File: src/rtl/instruction_fetch_stage_pkg.sv
// fetch_pkg: shared state encoding and constants for the instruction fetch stage.
package fetch_pkg;
    typedef enum logic {FETCH = 1'b0, HELD = 1'b1} fetchState_t;
    localparam logic [31:0] NOP_INSTR     = 32'h0000_0000;
    localparam logic [31:0] PC_ALIGN_MASK = 32'hFFFF_FFFC;
endpackage

File: src/rtl/instruction_fetch_stage_if.sv
// instruction_fetch_stage_if: request/response handshake between fetch stage and instruction memory.
interface instruction_fetch_stage_if;
    logic        imemReq;
    logic [31:0] imemAddr;
    logic        imemReady;
    logic [31:0] imemData;
    modport master (output imemReq, imemAddr, input imemReady, imemData);
    modport slave  (input imemReq, imemAddr, output imemReady, imemData);
endinterface

File: src/rtl/instruction_fetch_stage_if_id_register.sv
// if_id_register: IF/ID pipeline register; bubble beats load, otherwise holds.
module if_id_register
    import fetch_pkg::*;
(
    input  logic        clk,
    input  logic        rst_n,
    input  logic        load,
    input  logic        bubble,
    input  logic [31:0] inPcAdded,
    input  logic [31:0] inInstruction,
    output logic [31:0] outPcAdded,
    output logic [31:0] outInstruction,
    output logic        outValid
);
    always_ff @(posedge clk or negedge rst_n) begin
        if (!rst_n) begin
            outPcAdded     <= '0;
            outInstruction <= NOP_INSTR;
            outValid       <= 1'b0;
        end else if (bubble) begin
            outInstruction <= NOP_INSTR;
            outValid       <= 1'b0;
        end else if (load) begin
            outPcAdded     <= inPcAdded;
            outInstruction <= inInstruction;
            outValid       <= 1'b1;
        end
    end
endmodule

File: src/rtl/instruction_fetch_stage.sv
// instruction_fetch_stage: PC, imem handshake, skid buffer and IF/ID register for the MIPS front end.
// Define FETCH_PERF_COUNT_EN to add the perfFetched/perfBubbles counters.
module instruction_fetch_stage
    import fetch_pkg::*;
#(
    parameter logic [31:0] RESET_PC = 32'h0000_0000,
    parameter int          PC_INC   = 4
) (
    input  logic        clk,
    input  logic        rst_n,
    input  logic        stall,
    input  logic        flush,
    input  logic [31:0] branchTarget,
    instruction_fetch_stage_if.master imem,
    output logic [31:0] outPcAdded,
    output logic [31:0] outInstruction,
    output logic        outValid
`ifdef FETCH_PERF_COUNT_EN
    ,
    output logic [31:0] perfFetched,
    output logic [31:0] perfBubbles
`endif
);
    localparam logic [31:0] INC = 32'(PC_INC);

    fetchState_t state, nextState;
    logic [31:0] pc, pcPlus, skidPc, skidInstr, ldPc, ldInstr;
    logic        load, bubble;

    assign pcPlus        = pc + INC;
    assign imem.imemReq  = (state == FETCH);
    assign imem.imemAddr = pc;

    // Flush wins over everything; a stalled response parks in the skid buffer.
    always_comb begin
        nextState = state;
        load      = 1'b0;
        bubble    = 1'b0;
        ldPc      = pcPlus;
        ldInstr   = imem.imemData;
        if (flush) begin
            bubble    = 1'b1;
            nextState = FETCH;
        end else if (state == FETCH) begin
            if (!stall) begin
                load   = imem.imemReady;
                bubble = !imem.imemReady;
            end else if (imem.imemReady) begin
                nextState = HELD;
            end
        end else if (!stall) begin
            load      = 1'b1;
            ldPc      = skidPc;
            ldInstr   = skidInstr;
            nextState = FETCH;
        end
    end

    // pc stays at the fetch address while HELD, so pcPlus also advances past the skid entry.
    always_ff @(posedge clk or negedge rst_n) begin
        if (!rst_n) begin
            state     <= FETCH;
            pc        <= RESET_PC;
            skidPc    <= '0;
            skidInstr <= NOP_INSTR;
        end else begin
            state <= nextState;
            if (flush)
                pc <= branchTarget & PC_ALIGN_MASK;
            else if (load)
                pc <= pcPlus;
            if (flush) begin
                skidPc    <= '0;
                skidInstr <= NOP_INSTR;
            end else if (state == FETCH && stall && imem.imemReady) begin
                skidPc    <= pcPlus;
                skidInstr <= imem.imemData;
            end
        end
    end

    if_id_register ifId (
        .clk            (clk),
        .rst_n          (rst_n),
        .load           (load),
        .bubble         (bubble),
        .inPcAdded      (ldPc),
        .inInstruction  (ldInstr),
        .outPcAdded     (outPcAdded),
        .outInstruction (outInstruction),
        .outValid       (outValid)
    );

`ifdef FETCH_PERF_COUNT_EN
    always_ff @(posedge clk or negedge rst_n) begin
        if (!rst_n) begin
            perfFetched <= '0;
            perfBubbles <= '0;
        end else begin
            if (load)
                perfFetched <= perfFetched + 32'd1;
            if (bubble)
                perfBubbles <= perfBubbles + 32'd1;
        end
    end
`endif
endmodule

File: src/flat_wrapper.sv
// flat-port wrapper written by rule: the top's interface ports become plain ports
module instruction_fetch_stage_flat import fetch_pkg::*;
#(
    parameter logic [31:0] RESET_PC = 32'h0000_0000,
    parameter int          PC_INC   = 4
)
  (clk, rst_n, stall, flush, branchTarget, outPcAdded, outInstruction, outValid, imem_imemReq, imem_imemAddr, imem_imemReady, imem_imemData);
  instruction_fetch_stage_if imem_i ();
  input  logic clk;
  input  logic rst_n;
  input  logic stall;
  input  logic flush;
  input  logic [31:0] branchTarget;
  output logic [31:0] outPcAdded;
  output logic [31:0] outInstruction;
  output logic outValid;
  output wire logic [$bits(imem_i.imemReq)-1:0] imem_imemReq;
  output wire logic [$bits(imem_i.imemAddr)-1:0] imem_imemAddr;
  input wire logic [$bits(imem_i.imemReady)-1:0] imem_imemReady;
  input wire logic [$bits(imem_i.imemData)-1:0] imem_imemData;
  assign imem_imemReq = imem_i.imemReq;
  assign imem_imemAddr = imem_i.imemAddr;
  assign imem_i.imemReady = imem_imemReady;
  assign imem_i.imemData = imem_imemData;
  instruction_fetch_stage #(.RESET_PC(RESET_PC), .PC_INC(PC_INC)) u_core (.clk(clk), .rst_n(rst_n), .stall(stall), .flush(flush), .branchTarget(branchTarget), .imem(imem_i), .outPcAdded(outPcAdded), .outInstruction(outInstruction), .outValid(outValid));
endmodule
File: config.mk
export PLATFORM = ihp-sg13g2
export DESIGN_NAME = instruction_fetch_stage_flat
export DESIGN_NICKNAME = d
export VERILOG_FILES = /design/src/rtl/instruction_fetch_stage_pkg.sv /design/src/rtl/instruction_fetch_stage_if.sv /design/src/rtl/instruction_fetch_stage_if_id_register.sv /design/src/rtl/instruction_fetch_stage.sv /design/src/flat_wrapper.sv
export SDC_FILE = /design/constraint.sdc
export NUM_CORES = 1
export LEC_CHECK = 0
export BUFFER_PORTS_ARGS = -buffer_cell sg13g2_buf_2
export CAP_MARGIN = 20
export CORE_MARGIN = 25
export CORE_UTILIZATION = 45
export DETAILED_ROUTE_END_ITERATION = 12
export PLACE_DENSITY = 0.79
export SLEW_MARGIN = 20
export SYNTH_ARGS = -nofsm -noshare
export SYNTH_HDL_FRONTEND = slang
export SYNTH_SLANG_ARGS = --single-unit
File: constraint.sdc
create_clock -name clk -period 1.39 [get_ports clk]
set_clock_uncertainty 0.1 [all_clocks]
set_input_delay 0.139 -clock clk [delete_from_list [all_inputs] [get_ports clk]]
set_output_delay 0.139 -clock clk [all_outputs]
set_load 0.005 [all_outputs]
Yosys cells after proc, flatten, opt, wreduce, memory -nomap -nowiden --
Index checks and enable logic that the tools add are counted.
Operators by class: add/sub/neg operators 1, muxes and demuxes 28, bitwise logic cells 2, reductions and logical operators 7
Operators with widths (number):
- $mux W32 | 14
- $add A32 B3 Y32 const B | 1
- $mux W1 | 14
- $reduce_bool A2 Y1 | 3
- $logic_and A1 B1 Y1 | 2
- $not A1 Y1 | 2
- $reduce_and A2 Y1 | 1
- $logic_not A1 Y1 | 1
Storage, ports and cells: register bits 162, input bits 69, output and inout bits 98, logic and storage cells 45

Logic depth before layout (Yosys ltp) --
Gate-level depths: netlist of the first run.
depth in word-level cells 6, gate-level depth with buffers 8, depth with buffers taken out 5

Modules after synthesis --
Synthesis of the first run repeated with hierarchy kept, for this count alone.
Second synthesis, totals: cell total of the unflattened synthesis 793, area total of the unflattened synthesis 14308.9 um^2
Modules (own cells, without submodules):
- instruction_fetch_stage | times used 1, cells an instance 582, area each 9437.2 um^2, sequential area each 4604.9 um^2
- if_id_register | times used 1, cells an instance 211, area each 4871.7 um^2, sequential area each 3184.3 um^2

Worst setup path after synthesis of the first run --
No wires, ideal clock.
path type register to register, from reg u_core.pc[3] (netlist: u_core.imem.imemAddr[3]), to reg u_core.pc[17] (netlist: u_core.imem.imemAddr[17]), library setup time 0.118 ns, arrival time 1.112 ns, data required time 1.172 ns, slack 0.060 ns, cell stages (with the launch flop) 9, path buffers 3, clock period less this slack 1.330 ns, cell sequence dfrbpq_1 -> buf_8 -> and4_1 -> buf_1 -> nand4_1 -> buf_2 -> nor4_1 -> xor2_1 -> mux2_1
On the way: cells in the longest elaborated chain, start to end 3
RTL lines:
- start, declared | line instruction_fetch_stage.sv:27 | logic [31:0] pc, pcPlus, skidPc, skidInstr, ldPc, ldInstr;
- start signal, assigned | line instruction_fetch_stage.sv:69 | pc <= branchTarget & PC_ALIGN_MASK;
- start signal, assigned | line instruction_fetch_stage.sv:71 | pc <= pcPlus;
- $add A32 B3 Y32 | line instruction_fetch_stage.sv:30 | assign pcPlus = pc + INC;
- $mux W32 | line instruction_fetch_stage.sv:70 | else if (load)
- $mux W32 | line instruction_fetch_stage.sv:68 | if (flush)
No other way between the ends. The select of a mux whose other input is x is not followed. A chain may end at the register's enable or synchronous reset.

Worst setup path after layout of the first run --
from reg u_core.pc[2] (netlist: u_core.imem.imemAddr[2]), to reg u_core.ifId.outPcAdded[12]
On the way: cells in the longest elaborated chain, start to end 4
RTL lines:
- $add A32 B3 Y32 (*) | line instruction_fetch_stage.sv:30
- $mux W32 | line instruction_fetch_stage.sv:51 | end else if (!stall) begin
- $mux W32 | line instruction_fetch_stage.sv:44 | end else if (state == FETCH) begin
- $mux W32 (*) | line instruction_fetch_stage.sv:41 | if (flush) begin
- end signal, assigned | line instruction_fetch_stage_if_id_register.sv:24 | outPcAdded <= inPcAdded;
- end, declared | line instruction_fetch_stage_if_id_register.sv:11 | output logic [31:0] outPcAdded,
Every way passes the cells marked *; elsewhere a longest branch is shown, timed or not.

==> metrics.md, run 1 <==
| Metric | Value |
|---|---|
| First-pass GRT wire length | `53.03 mm` |
| Critical path endpoint category | `flop` |
| Slew Viols, Final | `0` |
| Avg Synthesized Cell Area | `17.12 um2` |
| WL Metal3 | `15.32 mm` |
| Worst path top cell family by delay | `simple AND/OR/NAND/NOR gates` |
| Detailed-route wire length | `35.13 mm` |
| Tap cell count | `0` |
| Leak | `0.8857 uW` |
| Fmax | `732.7 MHz` |
| Post-synth top flop | `dfrbpq_1` |
| Top cell type's share of synthesized area | `0.5428` |
| # rows | `46` |
| Metal4 WL | `1.087 mm` |
| DIE HEIGHT | `228.0 um` |
| Hold_ws | `0.05816 ns` |
| Pwr dens | `672.4 nW/um2` |
| Slew headroom | `0.9035` |
| Peak supply drop | `22.18 mV` |
| Grt total ovfl | `0` |
| Synth unique cells | `32` |
| CP max FO | `5` |
| CP Cell Sequence | `nand4_1, buf_2, buf_1, nor4_1, xor2_1, o21ai_1, o21ai_1` |
| Min Tclk post-route | `1.365 ns` |
| Nets | `1291` |
| Final HPWL DP | `25.73 mm` |
| Setup TNS | `0 ns` |
| Ratio of cells with drive above 1 in the final layout | `0.2242` |
| P_int | `10680 uW` |
| Comb pwr share | `0.101` |
| Die area | `52000 um2` |
| Drc violations | `0` |
| Clock Tree Root | `buf_8` |
| PortBufs | `162` |
| Crit-path max cell delay | `0.21 ns` |
| GRT Util Overall | `0.08925` |
| DR WL/cell | `28.75 um` |
| Maxcap violations | `0` |
| Part of the power in registers | `0.519` |
| Ports | `167` |
| Initial DRC count | `392` |
| Top post-synthesis cells by area | `dfrbpq_1 (54%), nand2_1 (7.1%), o21ai_1 (5.2%)` |
| Layout area overhead | `35.86%` |
| TritonCTS clock tree | `built` |
| Worst setup margin | `0.02521 ns` |
| Max clock buf depth | `3` |
| Hold Vio Cnt, Final | `0` |
| RSZ-0062 raised after global routing | `yes` |
| CP Class | `reg2reg` |
| Pre-CTS WS | `-0.04565 ns` |
| Commonest non-fill, non-tap cell in the layout | `buf_2` |
| Seq/Total Area, Yosys | `0.5428` |
| Via/cell ratio | `5.939` |
| Failing checks | `fanout limit` |
| First drt pass iteration count | `4` |
| Crit path DAT | `1.51 ns` |
| Worst Path Required | `1.54 ns` |
| Highest-count cells in the layout ignoring fill and taps | `buf_2 (183), dfrbpq_1 (153), buf_1 (145), nand2_1 (137), o21ai_1 (82)` |
| Reg clk slew, reported paths | `0.03 ns` |
| Clock network fraction of total power | `0.379` |
| Vias in the first global route | `7366` |
| Fillcell total | `1441` |
| Clock sinks | `158` |
| Die Wd | `228.0 um` |
| Sw Share | `0.1805` |
| H-tree depth | `5` |
| R2R depth | `7` |
| CP Buf/Inv Count | `2` |
| Setup violators final | `0` |
| Vias | `7258` |
| Crit-path most repeated cell | `o21ai_1` |
| Global placer's final weighted congestion | `0.5669` |
| Critical Path Stages | `7` |
| Initial Util | `0.4631` |
| Final Util | `0.6292` |
| # diodes | `0` |
| Crit-path slowest cell | `nor4_1` |
| Post-synthesis cell count | `833` |
| Yosys Warn Count | `1` |
| CP Launch Type | `flop` |
| Cell Area, Synth | `14260 um2` |
| Clock Latency Late Sink | `0.37 ns` |
| Worst-Margin Slew | `0.2419 ns` |
| Max-fanout violation count | `1` |
| Core footprint | `30800 um2` |
| Yosys top cell by area | `dfrbpq_1` |
| Psw | `2352 uW` |
| Routed length on Metal2 | `18.72 mm` |
| Period utilisation layout | `0.9819` |
| Post-route ant nets | `0` |
| CTS buffer count | `49` |
| Initial antenna violation count | `0` |
| Worst min path class | `in2async` |
| Seq cells post-synth | `158` |
| Maximum number of pins on one net before global-route repair | `17` |
| Status | `complete, but fails checks` |
## worst register-to-register path, stage delays in order, from the launching register on
cell and delay [ns]:
dfrbpq_2 0.19, nand4_1 0.11, buf_2 0.14, buf_1 0.09, nor4_1 0.21, xor2_1 0.19, o21ai_1 0.15, o21ai_1 0.07
## cell usage after synthesis, drive strengths merged, types with 3 or more instances
| cell type | number |
|---|---|
| inv | 44 |
| xnor2 | 24 |
| nor3 | 17 |
| nor2b | 4 |
| nand3 | 16 |
| a21oi | 62 |
| xor2 | 32 |
| buf | 77 |
| and2 | 9 |
| dfrbpq | 158 |
| nand2 | 140 |
| nor4 | 8 |
| or2 | 3 |
| o21ai | 82 |
| nand4 | 21 |
| mux2 | 38 |
| a22oi | 52 |
| and3 | 4 |
| nor2 | 33 |
## timing repair
action / 4_1_cts / 5_1_grt
setup buffers: 7 / 12
hold buffers: 63 / 1
pin swaps: 2 / 19
gates resized for setup: 4 / 20
endpoints found under the hold margin: 95 / 1
endpoints found under the setup margin: 12 / 67
## through the flow
stage | std cells | cell area (um2) | power [uW]
final | 1222 | 19380 | 13030
after global routing | 1222 | 19380 | 13440
after CTS | 1209 | 19130 | 13030
after detailed placement | 1088 | 16510 | 7996
after global placement | 1088 | 16510 | 7957
after floorplan | 834 | 14270 | 7347
## power groups by stage
stage	clock, uW	sequential, uW	combinational, uW
global route	5180	6790	1460
global placement	0	6790	1160
floorplan	0	6800	542
finish	4940	6770	1320
CTS	4950	6760	1310
detailed placement	0	6810	1190
## registers in the layout, indices dropped and copies added (netlist names)
| register | cells |
|---|---|
| u_core.state | 1 |
| u_core.skidPc | 31 |
| u_core.ifId.outInstruction | 32 |
| u_core.ifId.outValid | 1 |
| u_core.ifId.outPcAdded | 31 |
| u_core.skidInstr | 32 |
| u_core.imem.imemAddr | 30 |
## per-layer routing
metal / up-vias / share of wire / global-route usage
Metal5: - / 0 / 0
Metal4: 0 / 0.031 / 0.0005932
Metal3: 186 / 0.44 / 0.1411
Metal2: 3325 / 0.53 / 0.2242
Metal1: 3747 / - / -
## layout make-up
| cell class | instances | area, um2 | area share |
|---|---|---|---|
| Clock buffer | 49 | 1504 | 0.07762 |
| Multi-Input combinational cell | 553 | 5643 | 0.2912 |
| Tie cell | 2 | 14.52 | 0.0007491 |
| Clock inverter | 2 | 10.89 | 0.0005618 |
| Timing Repair Buffer | 414 | 4217 | 0.2176 |
| Inverter | 44 | 239.5 | 0.01236 |
| Sequential cell | 158 | 7749 | 0.3999 |
## path summary, 6_finish.rpt
path | start | end | slack (ns)
setup / recovery | u_core.imem.imemAddr[2] | u_core.ifId.outPcAdded[12] | 0.03
hold / removal | rst_n | u_core.skidPc[5] | 0.06
setup reg to reg | u_core.imem.imemAddr[2] | u_core.ifId.outPcAdded[12] | 0.03
hold reg to reg | u_core.ifId.outPcAdded[2] | u_core.ifId.outPcAdded[2] | 0.18
max in group asynchronous | rst_n | u_core.skidInstr[16] | 0.77
min in group clk | stall | u_core.imem.imemAddr[28] | 0.09
## kinds of logic (layout without fill, tap and decap cells)
family	after synthesis	count (layout)	share of synthesized area
multiplexers	38	38	0.04835
AO/OA/AOI/OAI	198	198	0.1329
AND/OR/NAND/NOR	261	261	0.1527
other	1	2	0.0005089
flip-flops	158	158	0.5428
buffers and inverters	121	509	0.06578
XOR/XNOR	56	56	0.05700
(Power assumes the default switching activity.)
==> run 2, diff against run 1 <==
--- a/config.mk
+++ b/config.mk
@@ -10,7 +10,7 @@
 export CORE_MARGIN = 25
 export CORE_UTILIZATION = 45
 export DETAILED_ROUTE_END_ITERATION = 12
-export PLACE_DENSITY = 0.79
+export PLACE_DENSITY = 0.76
 export SLEW_MARGIN = 20
 export SYNTH_ARGS = -nofsm -noshare
 export SYNTH_HDL_FRONTEND = slang
==> constraint.sdc (replaced) <==
create_clock -name clk -period 1.6 [get_ports clk]
set_clock_uncertainty 0.1 [all_clocks]
set_input_delay 0.16 -clock clk [delete_from_list [all_inputs] [get_ports clk]]
set_output_delay 0.16 -clock clk [all_outputs]
set_load 0.005 [all_outputs]
==> run 2 against run 1 <==
  * The run still ends with fanout limit unresolved
  * Critical path depth grew 1
  * Sequential cell count is the same
  * Total power shrank 14%
  * Register-to-register slack gained 0.05 ns
  * Design area shrank 2.4%
  * Die area is the same
  * Critical path type unchanged
  * Largest power group unchanged
==> metrics.md, run 2 (synthesis results as in run 1) <==
| Metric | Value |
|---|---|
| First-pass GRT wire length | `51.85 mm` |
| Layout area overhead | `32.60%` |
| # diodes | `0` |
| Clock Tree Root | `buf_8` |
| Reg-to-reg setup timing slack | `0.07 ns` |
| Peak supply drop | `15.93 mV` |
| Worst-Margin Slew | `0.3156 ns` |
| Crit-path slowest cell | `dfrbpq_1` |
| Worst Path Required | `1.74 ns` |
| Nets | `1259` |
| Max-fanout violation count | `1` |
| Commonest non-fill, non-tap cell in the layout | `buf_2` |
| Placed Area | `16300 um2` |
| Period utilisation layout | `0.9542` |
| GRT Util Overall | `0.08703` |
| Crit-path max cell delay | `0.23 ns` |
| Fmax | `655.0 MHz` |
| Top flop regs | `u_core.ifId.outInstruction x32, u_core.skidInstr x32` |
| Hold_ws | `0.05759 ns` |
| Highest-count cells in the layout ignoring fill and taps | `buf_2 (188), dfrbpq_1 (158), nand2_1 (139), buf_1 (123), o21ai_1 (82)` |
| CP Class | `reg2reg` |
| Post-route ant nets | `0` |
| DR WL/cell | `28.60 um` |
| Detailed-route wire length | `34.04 mm` |
| Status | `complete, but fails checks` |
| Initial antenna violation count | `0` |
| CP Cell Sequence | `nand4_1, buf_2, buf_2, nor2_2, buf_8, nand4_1, xor2_1, a21oi_1` |
| H-tree depth | `5` |
| Via/cell ratio | `5.958` |
| CP Buf/Inv Count | `3` |
| Pwr dens | `595.4 nW/um2` |
| CP Launch Type | `flop` |
| Worst path top cell family by delay | `simple AND/OR/NAND/NOR gates` |
| Fillcell total | `1485` |
| Maximum number of pins on one net before global-route repair | `17` |
| PortBufs | `162` |
| Core footprint | `30800 um2` |
| FF-to-FF End | `u_core.skidPc[23]` |
| Setup TNS | `0 ns` |
| Setup violators final | `0` |
| Global placer's final weighted congestion | `0.5636` |
| Leak | `0.9014 uW` |
| CP max FO | `8` |
| Min Tclk post-route | `1.527 ns` |
| Vias | `7090` |
| Final HPWL DP | `25.14 mm` |
| CTS buffer count | `49` |
| Fin area | `18910 um2` |
| Reg clk slew, reported paths | `0.02 ns` |
| Critical path endpoint category | `flop` |
| Worst setup margin | `0.07332 ns` |
| Clock sinks | `158` |
| First drt pass iteration count | `4` |
| Final Util | `0.6141` |
| Hold Vio Cnt, Final | `0` |
| Ports | `167` |
| Failing checks | `fanout limit` |
| TritonCTS clock tree | `built` |
| Maxcap violations | `0` |
| # rows | `46` |
| Ratio of cells with drive above 1 in the final layout | `0.2134` |
| R2R depth | `8` |
| Max clock buf depth | `3` |
| Clock Latency Late Sink | `0.37 ns` |
| Initial DRC count | `334` |
| Crit path DAT | `1.66 ns` |
| Worst min path class | `in2async` |
| Tap cell count | `0` |
| Slew headroom | `0.8741` |
| Pre-CTS WS | `0.08126 ns` |
| Reg2reg start | `u_core.imem.imemAddr[3]` |
| DIE HEIGHT | `228.0 um` |
| Vias in the first global route | `7505` |
| Die area | `52000 um2` |
| Die Wd | `228.0 um` |
| Drc violations | `0` |
| Initial Util | `0.4631` |
| Grt total ovfl | `0` |
| Slew Viols, Final | `0` |
[run 2: changes by cell type in the layout (fill, tap and decap cells not counted), sizes merged]
cell and change:
buf -32
[run 2: how the worst max path moves through the flow]
stage,start,cells after the start,to
2_1_floorplan,u_core.imem.imemAddr[3],8,u_core.imem.imemAddr[17]
3_3_place_gp,u_core.imem.imemAddr[3],5,u_core.imem.imemAddr[16]
3_5_place_dp,u_core.imem.imemAddr[3],7,u_core.imem.imemAddr[20]
4_1_cts,u_core.state,5,imem_imemReq
5_1_grt,u_core.imem.imemAddr[3],8,u_core.skidPc[23]
6_report,u_core.imem.imemAddr[3],8,u_core.skidPc[23]
[run 2: per-layer routing]
metal   GRT usage  part of all wire  routed length [um]  vias up
Metal5          0                 0                   0        -
Metal4  0.0005085             0.020                 669        0
Metal3     0.1415              0.45               15210      137
Metal2     0.2136              0.53               18160     3272
Metal1          -                 -                   -     3681
[run 2: worst reg2reg max path: cells and delay by family (launching register included)]
kind                      cells  stage delay [ns]
AOI/OAI and AO/OA             1             0.11
buffers and inverters         3             0.36
and+or+nand+nor               3             0.43
DFF                           1             0.23
xor gates and xnor gates      1             0.17
[run 2: what timing repair did]
| item | CTS | global route |
|---|---|---|
| resized for setup | 2 | 5 |
| pin swaps | 0 | 2 |
| endpoints found under the hold margin | 94 | 0 |
| setup buffers | 0 | 2 |
| hold buffers | 64 | 0 |
| setup endpoints to repair | 1 | 18 |
| cloned | 0 | 0 |
[run 2: where the power goes]
| group | switching (uW) | internal (uW) |
|---|---|---|
| registers | 123 | 5750 |
| logic | 572 | 531 |
| clock network | 1320 | 2960 |
[run 2: metrics by stage]
step                      power (uW)  std cells
final                          11260       1190
after global routing           11620       1190
after CTS                      11280       1188
after detailed placement        6916       1073
after global placement          6891       1073
after floorplan                 6383        834
[run 2: area by class of cell]
class                   count  area [um2]  area share
clock buffers              49        1504     0.07953
multi-input cells         553        5605      0.2963
clock inverters             2       10.89   0.0005756
flip-flops and latches    158        7740      0.4092
repair buffers            382        3799      0.2009
inverters                  44       239.5     0.01266
tie cells                   2       14.52   0.0007675
==> run 3, diff against run 2 <==
--- a/config.mk
+++ b/config.mk
@@ -10,7 +10,7 @@
 export CORE_MARGIN = 25
 export CORE_UTILIZATION = 45
 export DETAILED_ROUTE_END_ITERATION = 12
-export PLACE_DENSITY = 0.76
+export PLACE_DENSITY = 0.79
 export SLEW_MARGIN = 20
 export SYNTH_ARGS = -nofsm -noshare
 export SYNTH_HDL_FRONTEND = slang
==> constraint.sdc (replaced) <==
create_clock -name clk -period 1.4 [get_ports clk]
set_clock_uncertainty 0.1 [all_clocks]
set_input_delay 0.14 -clock clk [delete_from_list [all_inputs] [get_ports clk]]
set_output_delay 0.14 -clock clk [all_outputs]
set_load 0.005 [all_outputs]
==> run 3 against run 2 <==
  * The flow finishes with violations (fanout limit, setup timing)
  * Clock power grew 15%
  * Setup slack got worse by 0.085 ns
  * Wire length up 2.7%
  * Clock-buffer cell count stayed put
  * Combinational power rose by 18%
  * First-iteration DRC count rose by 21%
  * Critical path type unchanged
  * Largest cell class unchanged
==> metrics.md, run 3 (synthesis results as in run 1) <==
| Metric | Value |
|---|---|
| Status | `complete, but fails checks` |
| Failing checks | `fanout limit, setup timing` |
| Metal2 Track Usage GR | `0.2149` |
| Final HPWL DP | `25.09 mm` |
| Reg2reg start | `u_core.imem.imemAddr[17]` |
| Clock Latency Late Sink | `0.37 ns` |
| Max clock buf depth | `3` |
| Placed Area | `16460 um2` |
| R2R depth | `7` |
| Worst setup path end | `u_core.imem.imemAddr[20]` |
| RSZ-0062 raised after global routing | `yes` |
| Slew Viols, Final | `0` |
| Sw Share | `0.1807` |
| Drc violations | `0` |
| DR WL/cell | `28.76 um` |
| Min Tclk post-route | `1.412 ns` |
| Comb pwr share | `0.101` |
| Fillcell total | `1426` |
| Crit path DAT | `1.55 ns` |
| Highest-count cells in the layout ignoring fill and taps | `buf_2 (193), dfrbpq_1 (150), nand2_1 (137), buf_1 (131), o21ai_1 (82)` |
| First drt pass iteration count | `5` |
| Worst min path class | `in2reg` |
| Global placer's final weighted congestion | `0.5655` |
| Maximum number of pins on one net before global-route repair | `17` |
| Grt total ovfl | `0` |
| Vias | `7328` |
| Fmax | `708.4 MHz` |
| Pwr dens | `670.4 nW/um2` |
| Most used routing layer | `Metal2` |
| Clock network fraction of total power | `0.380` |
| Vias in the first global route | `7188` |
| P_int | `10600 uW` |
| Detailed-route wire length | `34.95 mm` |
| Maxcap violations | `0` |
| Die area | `52000 um2` |
| Reg clk slew, reported paths | `0.03 ns` |
| Top flop regs | `u_core.ifId.outInstruction x32, u_core.skidInstr x32` |
| Hold_ws | `0.01402 ns` |
| # diodes | `0` |
| Psw | `2339 uW` |
| Slew headroom | `0.8830` |
| Ports | `167` |
| Worst-Margin Slew | `0.2934 ns` |
| Setup violators final | `1` |
| First-pass GRT wire length | `50.85 mm` |
| Peak supply drop | `8.605 mV` |
| Ratio of cells with drive above 1 in the final layout | `0.2346` |
| CP Launch Type | `flop` |
| Layout area overhead | `35.34%` |
| Clock sinks | `158` |
| CP max FO | `8` |
| Worst setup margin | `-0.01166 ns` |
| Nets | `1284` |
| Commonest non-fill, non-tap cell in the layout | `buf_2` |
| Reg-to-reg setup timing slack | `-0.01 ns` |
| CP Class | `reg2reg` |
| Max-fanout violation count | `1` |
| TritonCTS clock tree | `built` |
| DIE HEIGHT | `228.0 um` |
| Pre-CTS WS | `-0.04327 ns` |
| FF-to-FF End | `u_core.imem.imemAddr[20]` |
| Metal4 WL | `1.009 mm` |
| # rows | `46` |
| Routed length on Metal2 | `18.47 mm` |
| Initial Util | `0.4631` |
| Total power | `12940 uW` |
| Period utilisation layout | `1.008` |
| Leak | `0.8919 uW` |
| Initial antenna violation count | `0` |
| CTS buffer count | `49` |
| Hold Vio Cnt, Final | `0` |
| Worst Path Required | `1.54 ns` |
| WL Metal3 | `15.47 mm` |
| H-tree depth | `5` |
| Setup crit start | `u_core.imem.imemAddr[17]` |
| Metal4 track demand over resource | `0` |
| Core footprint | `30800 um2` |
| Initial DRC count | `403` |
| Clock Tree Root | `buf_8` |
| PortBufs | `162` |
| Metal3 Use GR | `0.1374` |
| Part of the power in registers | `0.520` |
| Fin area | `19300 um2` |
| Post-route ant nets | `0` |
| Setup TNS | `-0.01166 ns` |
| Tap cell count | `0` |
| Die Wd | `228.0 um` |
| Critical path endpoint category | `flop` |
| Via/cell ratio | `6.031` |
| GRT Util Overall | `0.08606` |
[run 3: cell count changes in the layout (fill, tap and decap cells not counted), sizes merged]
cell / change
buf: +27
dlygate4sd3: -2
[run 3: worst max-delay path, cell delays in order (launching register included)]
cell	delay, ns
dfrbpq_1	0.19
nand4_1	0.22
nor3_2	0.19
buf_8	0.12
buf_8	0.08
nand4_1	0.15
xor2_1	0.15
o21ai_1	0.09
[run 3: worst min path at each step]
stage                                    endpoint  cells past startpoint  slack [ns]                      start
floorplan           u_core.ifId.outInstruction[0]                      0        0.14                      rst_n
global placement        u_core.ifId.outPcAdded[6]                      2        0.17  u_core.ifId.outPcAdded[6]
detailed placement      u_core.ifId.outPcAdded[5]                      2        0.18  u_core.ifId.outPcAdded[5]
CTS                          u_core.skidInstr[28]                      2        0.01                      rst_n
global route                         u_core.state                      4       0.002             imem_imemReady
finish                               u_core.state                      4        0.01             imem_imemReady
[run 3: final cells by class]
cell class	instances	area, um2	area share
inverter	44	239.5	0.01241
timing repair buffer	407	4137	0.2143
sequential	158	7755	0.4017
clock inverter	2	10.89	0.0005640
clock buffer	49	1504	0.07792
multi-input combinational	553	5643	0.2923
tie	2	14.52	0.0007520
[run 3: metal layers]
metal | part of all wire | up-vias
Metal1 | - | 3734
Metal2 | 0.53 | 3403
Metal3 | 0.44 | 191
Metal4 | 0.029 | 0
Metal5 | 0 | -
[run 3: timing repair]
item                                    in CTS  in global routing
setup buffers                                5                 17
gates resized for setup                      6                 27
hold endpoints to repair                    94                  0
pin swaps                                    1                 28
hold buffers                                62                  0
endpoints found under the setup margin      11                 73
[run 3: stage by stage]
step	util	std cells
floorplan	-	834
global placement	0.5346	1081
detailed placement	0.5346	1081
CTS	0.6189	1199
global route	0.6268	1215
finish	0.6268	1215
[run 3: power groups by stage]
| stage | combinational [uW] | sequential, uW | clock [uW] |
|---|---|---|---|
| 3_5_place_dp | 1170 | 6760 | 0 |
| 4_1_cts | 1290 | 6720 | 4930 |
| 5_1_grt | 1440 | 6750 | 5160 |
| 6_report | 1300 | 6720 | 4920 |
| 2_1_floorplan | 538 | 6760 | 0 |
| 3_3_place_gp | 1150 | 6750 | 0 |
